--- config.mk ---
export PLATFORM = ihp-sg13g2
export DESIGN_NAME = l1pa_regfile_loader
export DESIGN_NICKNAME = d
export VERILOG_FILES = /design/src/rtl/l1pa_regfile_loader.sv
export SDC_FILE = /design/constraint.sdc
export NUM_CORES = 1
export LEC_CHECK = 0
export BUFFER_PORTS_ARGS = -buffer_cell sg13g2_buf_4
export CORE_MARGIN = 24
export CORE_UTILIZATION = 40
export CTS_CLUSTER_SIZE = 4
export DETAILED_ROUTE_END_ITERATION = 12
export MAX_ROUTING_LAYER = Metal4
export SLEW_MARGIN = 15
export SYNTH_ARGS = -nofsm -noshare
export SYNTH_HDL_FRONTEND = slang
export SYNTH_SLANG_ARGS = --single-unit
--- constraint.sdc ---
create_clock -name sys_clk -period 1.4 [get_ports sys_clk]
set_input_delay 0.07 -clock sys_clk [delete_from_list [all_inputs] [get_ports sys_clk]]
set_output_delay 0.07 -clock sys_clk [all_outputs]
set_load 0.005 [all_outputs]
--- src/rtl/l1pa_regfile_loader.sv ---
`default_nettype none
// ============================================================================
// Module   : l1pa_regfile_loader
// Brief    : Streams pages into the L1PA shift-pattern regfile type-0 write
//            port from a programmable base address, with completion status.
// Revision : 1.0 - initial release
// ============================================================================
module l1pa_regfile_loader #(
    parameter int PAGE_NUM   = 32,
    parameter int PAGE_WIDTH = 15,
    parameter int ADDR_WIDTH = $clog2(PAGE_NUM),
    parameter int CNT_WIDTH  = $clog2(PAGE_NUM + 1)
) (
    input  logic                  sys_clk,
    input  logic                  rst,
    input  logic                  start_i,
    input  logic [ADDR_WIDTH-1:0] base_addr_i,
    input  logic [CNT_WIDTH-1:0]  page_cnt_i,
    input  logic                  abort_i,
    input  logic [PAGE_WIDTH-1:0] pg_data_i,
    input  logic                  pg_valid_i,
    output logic                  pg_ready_o,
    output logic [ADDR_WIDTH-1:0] regType0_waddr_o,
    output logic [PAGE_WIDTH-1:0] regType0_wdata_o,
    output logic                  regType0_we_o,
    output logic                  busy_o,
    output logic                  done_o,
    output logic [CNT_WIDTH-1:0]  pages_written_o,
    output logic [PAGE_WIDTH-1:0] checksum_o,
    output logic                  cfg_err_o
);

    localparam logic [CNT_WIDTH-1:0]  c_PAGE_NUM_CNT = CNT_WIDTH'(PAGE_NUM);
    localparam logic [ADDR_WIDTH-1:0] c_LAST_ADDR    = ADDR_WIDTH'(PAGE_NUM - 1);

    typedef enum logic [1:0] {
        S_IDLE = 2'd0,
        S_LOAD = 2'd1,
        S_DONE = 2'd2
    } state_t;

    state_t                r_state;
    state_t                w_nextState;
    logic [ADDR_WIDTH-1:0] r_curAddr;
    logic [CNT_WIDTH-1:0]  r_remaining;
    logic                  r_we;
    logic [ADDR_WIDTH-1:0] r_waddr;
    logic [PAGE_WIDTH-1:0] r_wdata;
    logic [CNT_WIDTH-1:0]  r_pagesWritten;
    logic [PAGE_WIDTH-1:0] r_checksum;
    logic                  r_cfgErr;

    logic                  w_handshake;
    logic                  w_oversize;
    logic [CNT_WIDTH-1:0]  w_jobLen;
    logic [ADDR_WIDTH-1:0] w_nextAddr;

    // Oversized jobs are clamped to the regfile depth rather than rejected.
    assign w_oversize  = page_cnt_i > c_PAGE_NUM_CNT;
    assign w_jobLen    = w_oversize ? c_PAGE_NUM_CNT : page_cnt_i;
    assign w_nextAddr  = (r_curAddr == c_LAST_ADDR) ? '0 : r_curAddr + ADDR_WIDTH'(1);
    assign w_handshake = pg_valid_i && pg_ready_o;

    always_comb begin
        w_nextState = r_state;
        pg_ready_o  = 1'b0;
        busy_o      = 1'b0;
        done_o      = 1'b0;
        case (r_state)
            S_IDLE: begin
                if (start_i) begin
                    w_nextState = (w_jobLen != '0) ? S_LOAD : S_DONE;
                end
            end
            S_LOAD: begin
                busy_o     = 1'b1;
                pg_ready_o = !abort_i;
                if (abort_i) begin
                    w_nextState = S_IDLE;
                end else if (w_handshake && (r_remaining == CNT_WIDTH'(1))) begin
                    w_nextState = S_DONE;
                end
            end
            S_DONE: begin
                busy_o      = 1'b1;
                done_o      = 1'b1;
                w_nextState = S_IDLE;
            end
            default: w_nextState = S_IDLE;
        endcase
    end

    always_ff @(posedge sys_clk) begin
        if (rst) begin
            r_state        <= S_IDLE;
            r_curAddr      <= '0;
            r_remaining    <= '0;
            r_we           <= 1'b0;
            r_waddr        <= '0;
            r_wdata        <= '0;
            r_pagesWritten <= '0;
            r_checksum     <= '0;
            r_cfgErr       <= 1'b0;
        end else begin
            r_state <= w_nextState;
            r_we    <= w_handshake;
            if ((r_state == S_IDLE) && start_i) begin
                r_curAddr      <= base_addr_i;
                r_remaining    <= w_jobLen;
                r_pagesWritten <= '0;
                r_checksum     <= '0;
                r_cfgErr       <= w_oversize;
            end
            // Start and handshake are mutually exclusive (IDLE vs LOAD).
            if (w_handshake) begin
                r_waddr        <= r_curAddr;
                r_wdata        <= pg_data_i;
                r_curAddr      <= w_nextAddr;
                r_remaining    <= r_remaining - CNT_WIDTH'(1);
                r_pagesWritten <= r_pagesWritten + CNT_WIDTH'(1);
                r_checksum     <= r_checksum ^ pg_data_i;
            end
        end
    end

    assign regType0_we_o    = r_we;
    assign regType0_waddr_o = r_waddr;
    assign regType0_wdata_o = r_wdata;
    assign pages_written_o  = r_pagesWritten;
    assign checksum_o       = r_checksum;
    assign cfg_err_o        = r_cfgErr;

endmodule
`default_nettype wire

==> metrics, run 1 <==
Tapcells 0; TritonCTS clock tree built; Slew headroom 83.33%; Hold Fails Final Rpt 0; hold path endpoint regType0_wdata_o[13]; core area 11,680 sq um; CTS max path bufs 2; Synth Warn # 1; HP Start pg_data_i[13]; Vias 2,223; std cell rows 28; Syn Inst Count 275; worst setup margin 0.2487 ns; average wire per standard cell 24.94 um; clock-pin slew on the worst setup and hold paths 0.05 ns; die area 25,090 sq um; largest net degree at the start of global routing 9; # placed instances 411; Yosys top cell area share 56.27%; status finished clean; Mean Syn Cell Area 17.73 sq um; CTS HTree Levels 3; largest fanout on the critical path 6; # port buffers 76; FF+latch count, synth 56; I/O pin cnt 77; most common cell after layout, fill and taps aside buf_4; # Post-CTS Setup Buffers 0; DRC viols 0; Layout Cells excl Fill 421; endpoints failing setup 0; predominant post-synthesis flop cell dfrbpq_1; nets 454; Worst EP required 1.50 ns; gpl congestion 0.6111; VDD IR max 0.005632 V; hpwl dp 8714 um; Syn Std Cell Area 4875 sq um; most frequent cells in the layout 85 x buf_4, 56 x dfrbpq_1, 56 x tiehi; Worst-Skew Late Latency 0.23 ns; Worst Hold Slack 0.03048 ns; Area growth syn-to-layout 33.05%; Worst EP arrival 1.25 ns; post-cts sizing count 0; library cells used by synthesis 34; R2R cell count 5; Post-Route WL 10,500 um; root buffer cell buf_4; post-route ant nets 0; largest area contributor in the netlist dfrbpq_1; unrepaired setup endpoints after global routing no; reg-to-reg startpoint r_state[1]; reg2reg setup slack 0.25 ns; antenna violations before repair 0; Starting Density 41.72%; ANT cells 0; DR iter-0 viols 89; critical path type register to register; Crit. End Element register; grt total ovfl 0; Tmin final 1.151 ns; max-fanout violation count 0; Total Routing Usage GR 8.160%; Max Slew Vio Count 0; Cell Pwr Density 466.0 nW/um^2; number of max-cap violations 0; Num Clock Sinks 56; TritonCTS buffer count 9; share of cells above drive strength 1 22.80%; Vert. Die Dim 158.4 um; Synth area leaders dfrbpq_1 56%, a21oi_1 6.1%, nand2_1 4.6%; reg2reg end r_curAddr[2]; DRT Pass-1 Iters 4; Post-Route Setup TNS 0 ns; Hold Path Depth 3; Hold Crit Class primary input to register; Worst setup SP type register; period utilization 82.24%; Max Fclk 868.6 MHz; first-pass GRT wire length 16,860 um; Place WS 0.2802 ns; Leak 0.3574 uW; clock skew 0.003034 ns; Seq/Total Area, Yosys 56.27%; vias in the first global route 2,433; Vias/cell 5.280; Die X-Extent 158.4 um; worst-margin pin slew 0.4180 ns
## cell usage after synthesis (5+ instances only)
cell and number:
nand3_1 23, o21ai_1 9, a21oi_1 33, dfrbpq_1 56, nand4_1 5, inv_1 6
xor2_1 15, a22oi_1 8, nand2_1 31, nor2_1 25, buf_1 7, nor3_1 9
## worst max path at each step
stage,start,endpoint,slack [ns],depth (start not counted)
finish,r_state[1],r_curAddr[2],0.25,5
global route,r_state[1],r_curAddr[2],0.14,5
CTS,r_state[1],r_curAddr[2],0.25,5
detailed placement,r_state[1],r_curAddr[2],0.28,5
global placement,r_state[1],pages_written_o[5],0.31,5
floorplan,r_state[1],pages_written_o[3],0.47,6
## final cells by class
class	instances	area [sq um]
Fill cell	668	5198
Sequential cell	56	2743
Multi-Input combinational cell	196	1896
Timing Repair Buffer	98	1277
Tie cell	56	406.4
Clock buffer	9	130.6
Inverter	6	32.66
## worst max-delay path: stages (launching register included)
cell	delay [ns]
dfrbpq_1	0.22
nand2b_2	0.17
buf_1	0.15
nor3_1	0.26
a22oi_1	0.12
a21oi_1	0.10
## where the power goes
part	switching (uW)	internal (uW)
Combinational	130	111
Clock	313	237
Sequential	23.5	2210
## kinds of logic (layout without fill, tap and decap cells)
logic type	Yosys count	after routing	share of synthesized area, %
AND/OR/NAND/NOR	124	124	22.78
AO/OA/AOI/OAI	54	54	10.75
buffers and inverters	22	113	4.690
XOR/XNOR	18	18	5.359
other	1	56	0.1489
flip-flops	56	56	56.27
## sequential cells by signal (all words and copies together) (netlist names), 2 cells and up
signal	cells
checksum_o	15
pages_written_o	6
r_curAddr	5
r_remaining	6
r_state	2
regType0_waddr_o	5
regType0_wdata_o	15
## per-stage QoR
stage	utilization (%)	total power, uW	cell area (sq um)
global route	55.51	3131	6486
global placement	54.25	2500	6340
finish	55.51	3023	6486
floorplan	-	2390	5274
CTS	55.51	3048	6486
detailed placement	54.25	2503	6340
## what timing repair did
item                                    4_1_cts  5_1_grt
hold buffers                                  1        0
endpoints found under the setup margin        0        0
hold endpoints to repair                      4        0
## routing by layer
metal / wire length (um) / global-route usage [%]
Metal2: 5839 / 14.97
Metal3: 4520 / 9.206
Metal4: 139 / 0
Metal5: 0 / -
(Power assumes the default switching activity.)
==> inputs of run 2 (changes only) <==
- PLACE_DENSITY: unset -> 0.66
- clock period: 1.4 -> 1 ns (I/O delays scaled with it)
==> run 2 against run 1 <==
Net effect:
- worst hold slack worse by 0.013 ns
- sequential share of layout area is 3.7 points lower
- non-clock buffer count is 37 higher
- fmax is 17% higher
==> metrics, run 2 (same netlist as run 1, synthesis figures left out) <==
first-pass GRT wire length 17,090 um (+1.4%); average wire per standard cell 24.72 um (-0.87%); largest fanout on the critical path 5 (-1); Crit. End Element register; most frequent cells in the layout 90 x buf_4, 56 x tiehi, 54 x dfrbpq_1; DRT Pass-1 Iters 4 (unchanged); Post-Route WL 11,320 um (+7.8%); CP peak stage delay 0.26 ns (about the same); number of max-cap violations 0 (unchanged); period utilization 98.43% (+16 points); clock-pin slew on the worst setup and hold paths 0.05 ns (about the same); endpoints failing setup 0 (unchanged); Metal4 wire length 154 um (+11%); Hold Crit Class primary input to register; I/O pin cnt 77 (unchanged); # placed instances 431 (+4.9%); Area growth syn-to-layout 46.04%; R2R cell count 4 (-1); reg2reg setup slack 0.02 ns (-0.23 ns); unrepaired setup endpoints after global routing yes; HP Start pg_data_i[9]; gpl congestion 0.6294 (+3.0%); VDD IR max 0.005774 V (+2.5%); Slew headroom 90.10% (+6.8 points); status finished clean; antenna violations before repair 0 (unchanged); vias in the first global route 2,559 (+5.2%); WL Metal2 6434 um (+10%); Worst-Skew Late Latency 0.23 ns (about the same); Tmin final 0.9843 ns (-0.1670 ns); Vias 2,378 (+7.0%); CTS HTree Levels 3 (unchanged); DRC viols 0 (unchanged); TritonCTS clock tree built; Tapcells 0 (unchanged); Metal3 Routed Length 4734 um (+4.7%); core area 11,680 sq um (unchanged); TritonCTS buffer count 9 (unchanged); Max Fclk 1016 MHz (+17%); Worst Hold Slack 0.01746 ns (-0.01302 ns); ANT cells 0 (unchanged); worst-margin pin slew 0.2482 ns (-0.1698 ns); largest net degree at the start of global routing 9 (unchanged); Leak 0.3274 uW (-8.4%); grt total ovfl 0 (unchanged); CTS max path bufs 2 (unchanged); clock skew 0.005465 ns (+0.002431 ns); CP cell instances nand4_1 -> nor4_2 -> xnor2_1 -> nor2_2; Layout Cells excl Fill 458 (+8.8%); Cell Pwr Density 610.1 nW/um^2 (+31%); share of cells above drive strength 1 34.06% (+11 points); Starting Density 41.72% (unchanged); max-fanout violation count 0 (unchanged); Hold Fails Final Rpt 0 (unchanged); post-route ant nets 0 (unchanged); Vias/cell 5.192 (-1.7%); Max Slew Vio Count 0 (unchanged); most common cell after layout, fill and taps aside buf_4; nets 491 (+8.1%); critical path's slowest cell nand4_1; std cell rows 28 (unchanged); reg2reg end pages_written_o[5]; root buffer cell buf_4; Worst EP required 1.12 ns (-0.38 ns); Num Clock Sinks 56 (unchanged); DR iter-0 viols 132 (+48%); Die X-Extent 158.4 um (unchanged); reg-to-reg startpoint pages_written_o[2]; Total Routing Usage GR 8.245% (+0.085 points); Worst setup SP type register; Hold Path Depth 3 (unchanged); critical path type register to register; die area 25,090 sq um (unchanged); # port buffers 76 (unchanged); hold path endpoint regType0_wdata_o[9]; hpwl dp 8959 um (+2.8%); Vert. Die Dim 158.4 um (unchanged); Worst EP arrival 1.11 ns (-0.14 ns)
run 2: worst max path at each step:
stage                       start            endpoint  slack, ns  depth (start not counted)
6_report       pages_written_o[2]  pages_written_o[5]       0.02                          4
5_1_grt        pages_written_o[2]  pages_written_o[5]      -0.06                          4
4_1_cts                r_state[0]      checksum_o[10]      -0.02                          5
3_5_place_dp           r_state[0]      checksum_o[12]     -0.006                          5
3_3_place_gp           r_state[1]  pages_written_o[1]       0.02                          5
2_1_floorplan          r_state[1]  pages_written_o[3]       0.07                          6
run 2: report_power, final:
group | internal, uW | total, uW | switching [uW]
clock | 333 | 799 | 467
sequential | 3090 | 3120 | 31.4
combinational | 211 | 423 | 212
total | 3630 | 4340 | 710
run 2: area by class of cell:
class | count | area (sq um)
clock buffer | 9 | 130.6
multi-input combinational | 196 | 2099
timing repair buffer | 135 | 1704
sequential | 56 | 2747
inverter | 6 | 32.66
fill | 641 | 4565
tie | 56 | 406.4
run 2: metrics by stage:
| step | utilization, % | TNS (ns) | instance area, sq um | total power, uW | setup WS (ns) |
|---|---|---|---|---|---|
| global route | 60.93 | -1.030 | 7120 | 4492 | -0.05878 |
| detailed placement | 56.02 | -0.006413 | 6546 | 3530 | -0.006413 |
| finish | 60.93 | 0 | 7120 | 4344 | 0.01568 |
| floorplan | - | 0 | 5274 | 3346 | 0.07273 |
| CTS | 57.87 | -0.04485 | 6762 | 4324 | -0.01644 |
| global placement | 56.02 | 0 | 6546 | 3526 | 0.01852 |
run 2: worst max-delay path, delay by kind of cell (launching register included):
| family | cells | cell delay [ns] |
|---|---|---|
| and+or+nand+nor | 3 | 0.49 |
| DFF | 1 | 0.24 |
| xor gates and xnor gates | 1 | 0.14 |
run 2: per-layer routing:
layer | share of wire [%] | vias up | GRT usage, %
Metal5 | 0 | - | -
Metal4 | 1.4 | 0 | 0
Metal1 | - | 1307 | -
Metal2 | 57 | 1043 | 15.39
Metal3 | 42 | 28 | 9.097
run 2: repair_timing:
action,CTS,global route
endpoints found under the setup margin,13,57
pin swaps,0,50
endpoints found under the hold margin,3,0
gates resized for setup,5,54
hold buffers,3,0
setup buffers,1,14
==> inputs of run 3 (changes only) <==
--- a/config.mk
+++ b/config.mk
@@ -17,2 +17,3 @@
 export SYNTH_HDL_FRONTEND = slang
 export SYNTH_SLANG_ARGS = --single-unit
+export TNS_END_PERCENT = 1
==> constraint.sdc (replaced) <==
create_clock -name sys_clk -period 0.9 [get_ports sys_clk]
set_input_delay 0.18 -clock sys_clk [delete_from_list [all_inputs] [get_ports sys_clk]]
set_output_delay 0.18 -clock sys_clk [all_outputs]
set_load 0.005 [all_outputs]
==> run 3 against run 2 <==
Net effect:
- the run now ends with setup timing unresolved
- cell area is 2.0% higher
- critical path depth is the same
- largest cell class unchanged
- clock power rose by 26%
- cell count up 7.6%
- die area did not move
- largest power group unchanged
- worst hold slack gained 0.13 ns
==> metrics, run 3 (same netlist as run 1, synthesis figures left out) <==
max-fanout violation count 0 (unchanged); Die X-Extent 158.4 um (unchanged); period utilization 113.5%; Max Slew Vio Count 0 (unchanged); endpoints failing setup 58 (+58); status finished with violations; Num Clock Sinks 56 (unchanged); Worst EP arrival 0.84 ns (-0.27 ns); Post-Route WL 11,500 um (+1.6%); clock skew 0.005402 ns (-0.00006302 ns); Cell Pwr Density 685.9 nW/um^2 (+12%); CTS max path bufs 2 (unchanged); unrepaired setup endpoints after global routing yes; Worst Hold Slack 0.1442 ns (+0.1268 ns); number of max-cap violations 0 (unchanged); cell family with most CP delay flip-flops; DR iter-0 viols 111 (-16%); critical path's slowest cell dfrbpq_2; largest fanout on the critical path 6 (+1); gpl congestion 0.6696 (+6.4%); ANT cells 0 (unchanged); grt total ovfl 0 (unchanged); post-route ant nets 0 (unchanged); hpwl dp 9357 um (+4.4%); clock-pin slew on the worst setup and hold paths 0.06 ns (about the same); Tmin final 1.021 ns; CP peak stage delay 0.22 ns (-0.04 ns); CP Buf/Inv Count 2 (+2); std cell rows 28 (unchanged); failing checks setup timing; DRC viols 0 (unchanged); Vias 2,550 (+7.2%); VDD IR max 0.01450 V (+150%); I/O pin cnt 77 (unchanged); Slew headroom 90.64% (+0.53 points); core area 11,680 sq um (unchanged); most common cell after layout, fill and taps aside buf_4; Worst Setup SP r_state[0]; largest net degree at the start of global routing 9 (unchanged); DRT Pass-1 Iters 4 (unchanged); Place WS -0.1267 ns (-0.1203 ns); root buffer cell buf_4; Crit. End Element output port; Worst-Skew Late Latency 0.24 ns (about the same); worst setup margin -0.1211 ns (-0.1368 ns); Starting Density 41.72% (unchanged); TritonCTS clock tree built; Hold Fails Final Rpt 0 (unchanged); CP cell instances nor2b_2 -> buf_8 -> or2_1 -> buf_4; first-pass GRT wire length 17,630 um (+3.2%); antenna violations before repair 0 (unchanged); share of cells above drive strength 1 26.57% (-7.5 points); critical path type register to output port; Hold Crit Class primary input to register; Max Fclk 979.3 MHz; Vert. Die Dim 158.4 um (unchanged); worst-margin pin slew 0.2348 ns (-0.01340 ns); HP Start page_cnt_i[5]; Area growth syn-to-layout 48.98%; die area 25,090 sq um (unchanged); most frequent cells in the layout 88 x buf_4, 67 x buf_1, 56 x tiehi; CTS HTree Levels 3 (unchanged); Total Routing Usage GR 8.528% (+0.28 points); # port buffers 76 (unchanged); Tapcells 0 (unchanged); reg-to-reg startpoint r_state[0]; TritonCTS buffer count 9 (unchanged); average wire per standard cell 23.32 um (-5.7%); Leak 0.3208 uW (-2.0%); vias in the first global route 2,655 (+3.8%); reg2reg setup slack -0.11 ns (-0.13 ns); Worst setup SP type register; Vias/cell 5.172 (-0.38%); Worst EP required 0.72 ns (-0.40 ns); nets 519 (+5.7%)
run 3: changes by cell type in the layout (fill, tap and decap cells not counted), moves of 2 or more:
cell,before,now
buf_4,90,88
buf_2,6,13
buf_8,6,11
a21oi_1,18,33
a21oi_2,15,0
nand2_2,22,2
nand2_1,10,30
buf_1,39,67
dlygate4sd3_1,3,0
run 3: power breakdown:
| group | switching [uW] | internal [uW] | total [uW] |
|---|---|---|---|
| clock network | 557 | 457 | 1010 |
| logic | 240 | 262 | 502 |
| registers | 33.5 | 3430 | 3470 |
run 3: per-stage QoR:
step | area, sq um | utilization, % | cells | setup TNS (ns) | total power (uW)
after floorplan | 5276 | - | 330 | -0.006201 | 3718
after global placement | 6944 | 59.43 | 468 | -3.815 | 3982
after detailed placement | 6944 | 59.43 | 468 | -4.189 | 3990
after CTS | 7203 | 61.65 | 490 | -2.762 | 5000
after global routing | 7263 | 62.16 | 493 | -6.954 | 5160
final | 7263 | 62.16 | 493 | -2.995 | 4982
run 3: worst paths after layout:
| kind | to | cells past startpoint |
|---|---|---|
| worst max-delay path | busy_o | 4 |
| worst max register to register | regType0_waddr_o[2] | 8 |
| worst min-delay path | cfg_err_o | 3 |
| worst min register to register | regType0_wdata_o[2] | 2 |
run 3: area by class of cell:
| class | instances | area, sq um |
|---|---|---|
| Clock buffer | 16 | 181.4 |
| Inverter | 6 | 32.66 |
| Multi-Input combinational cell | 196 | 1934 |
| Timing Repair Buffer | 163 | 1960 |
| Tie cell | 56 | 406.4 |
| Fill cell | 631 | 4422 |
| Sequential cell | 56 | 2749 |
run 3: per-layer routing:
layer   routed length (um)  part of all wire [%]  track usage [%]  up-vias
Metal4                 155                   1.3                0        0
Metal5                   0                     0                -        -
Metal3                5142                    45            9.847       37
Metal1                   -                     -                -     1380
Metal2                6200                    54            15.36     1133
run 3: tightest hold or removal path: cells and delay by family:
kind	cells	cell delay (ns)
compound gates	1	0.05
buf+inv	1	0.07
simple gates	1	0.05
run 3: timing repair:
action	4_1_cts	5_1_grt
resized for setup	10	9
setup endpoints to repair	60	61
setup buffers	6	3
cloned	0	0
pin swaps	15	9
hold buffers	0	0
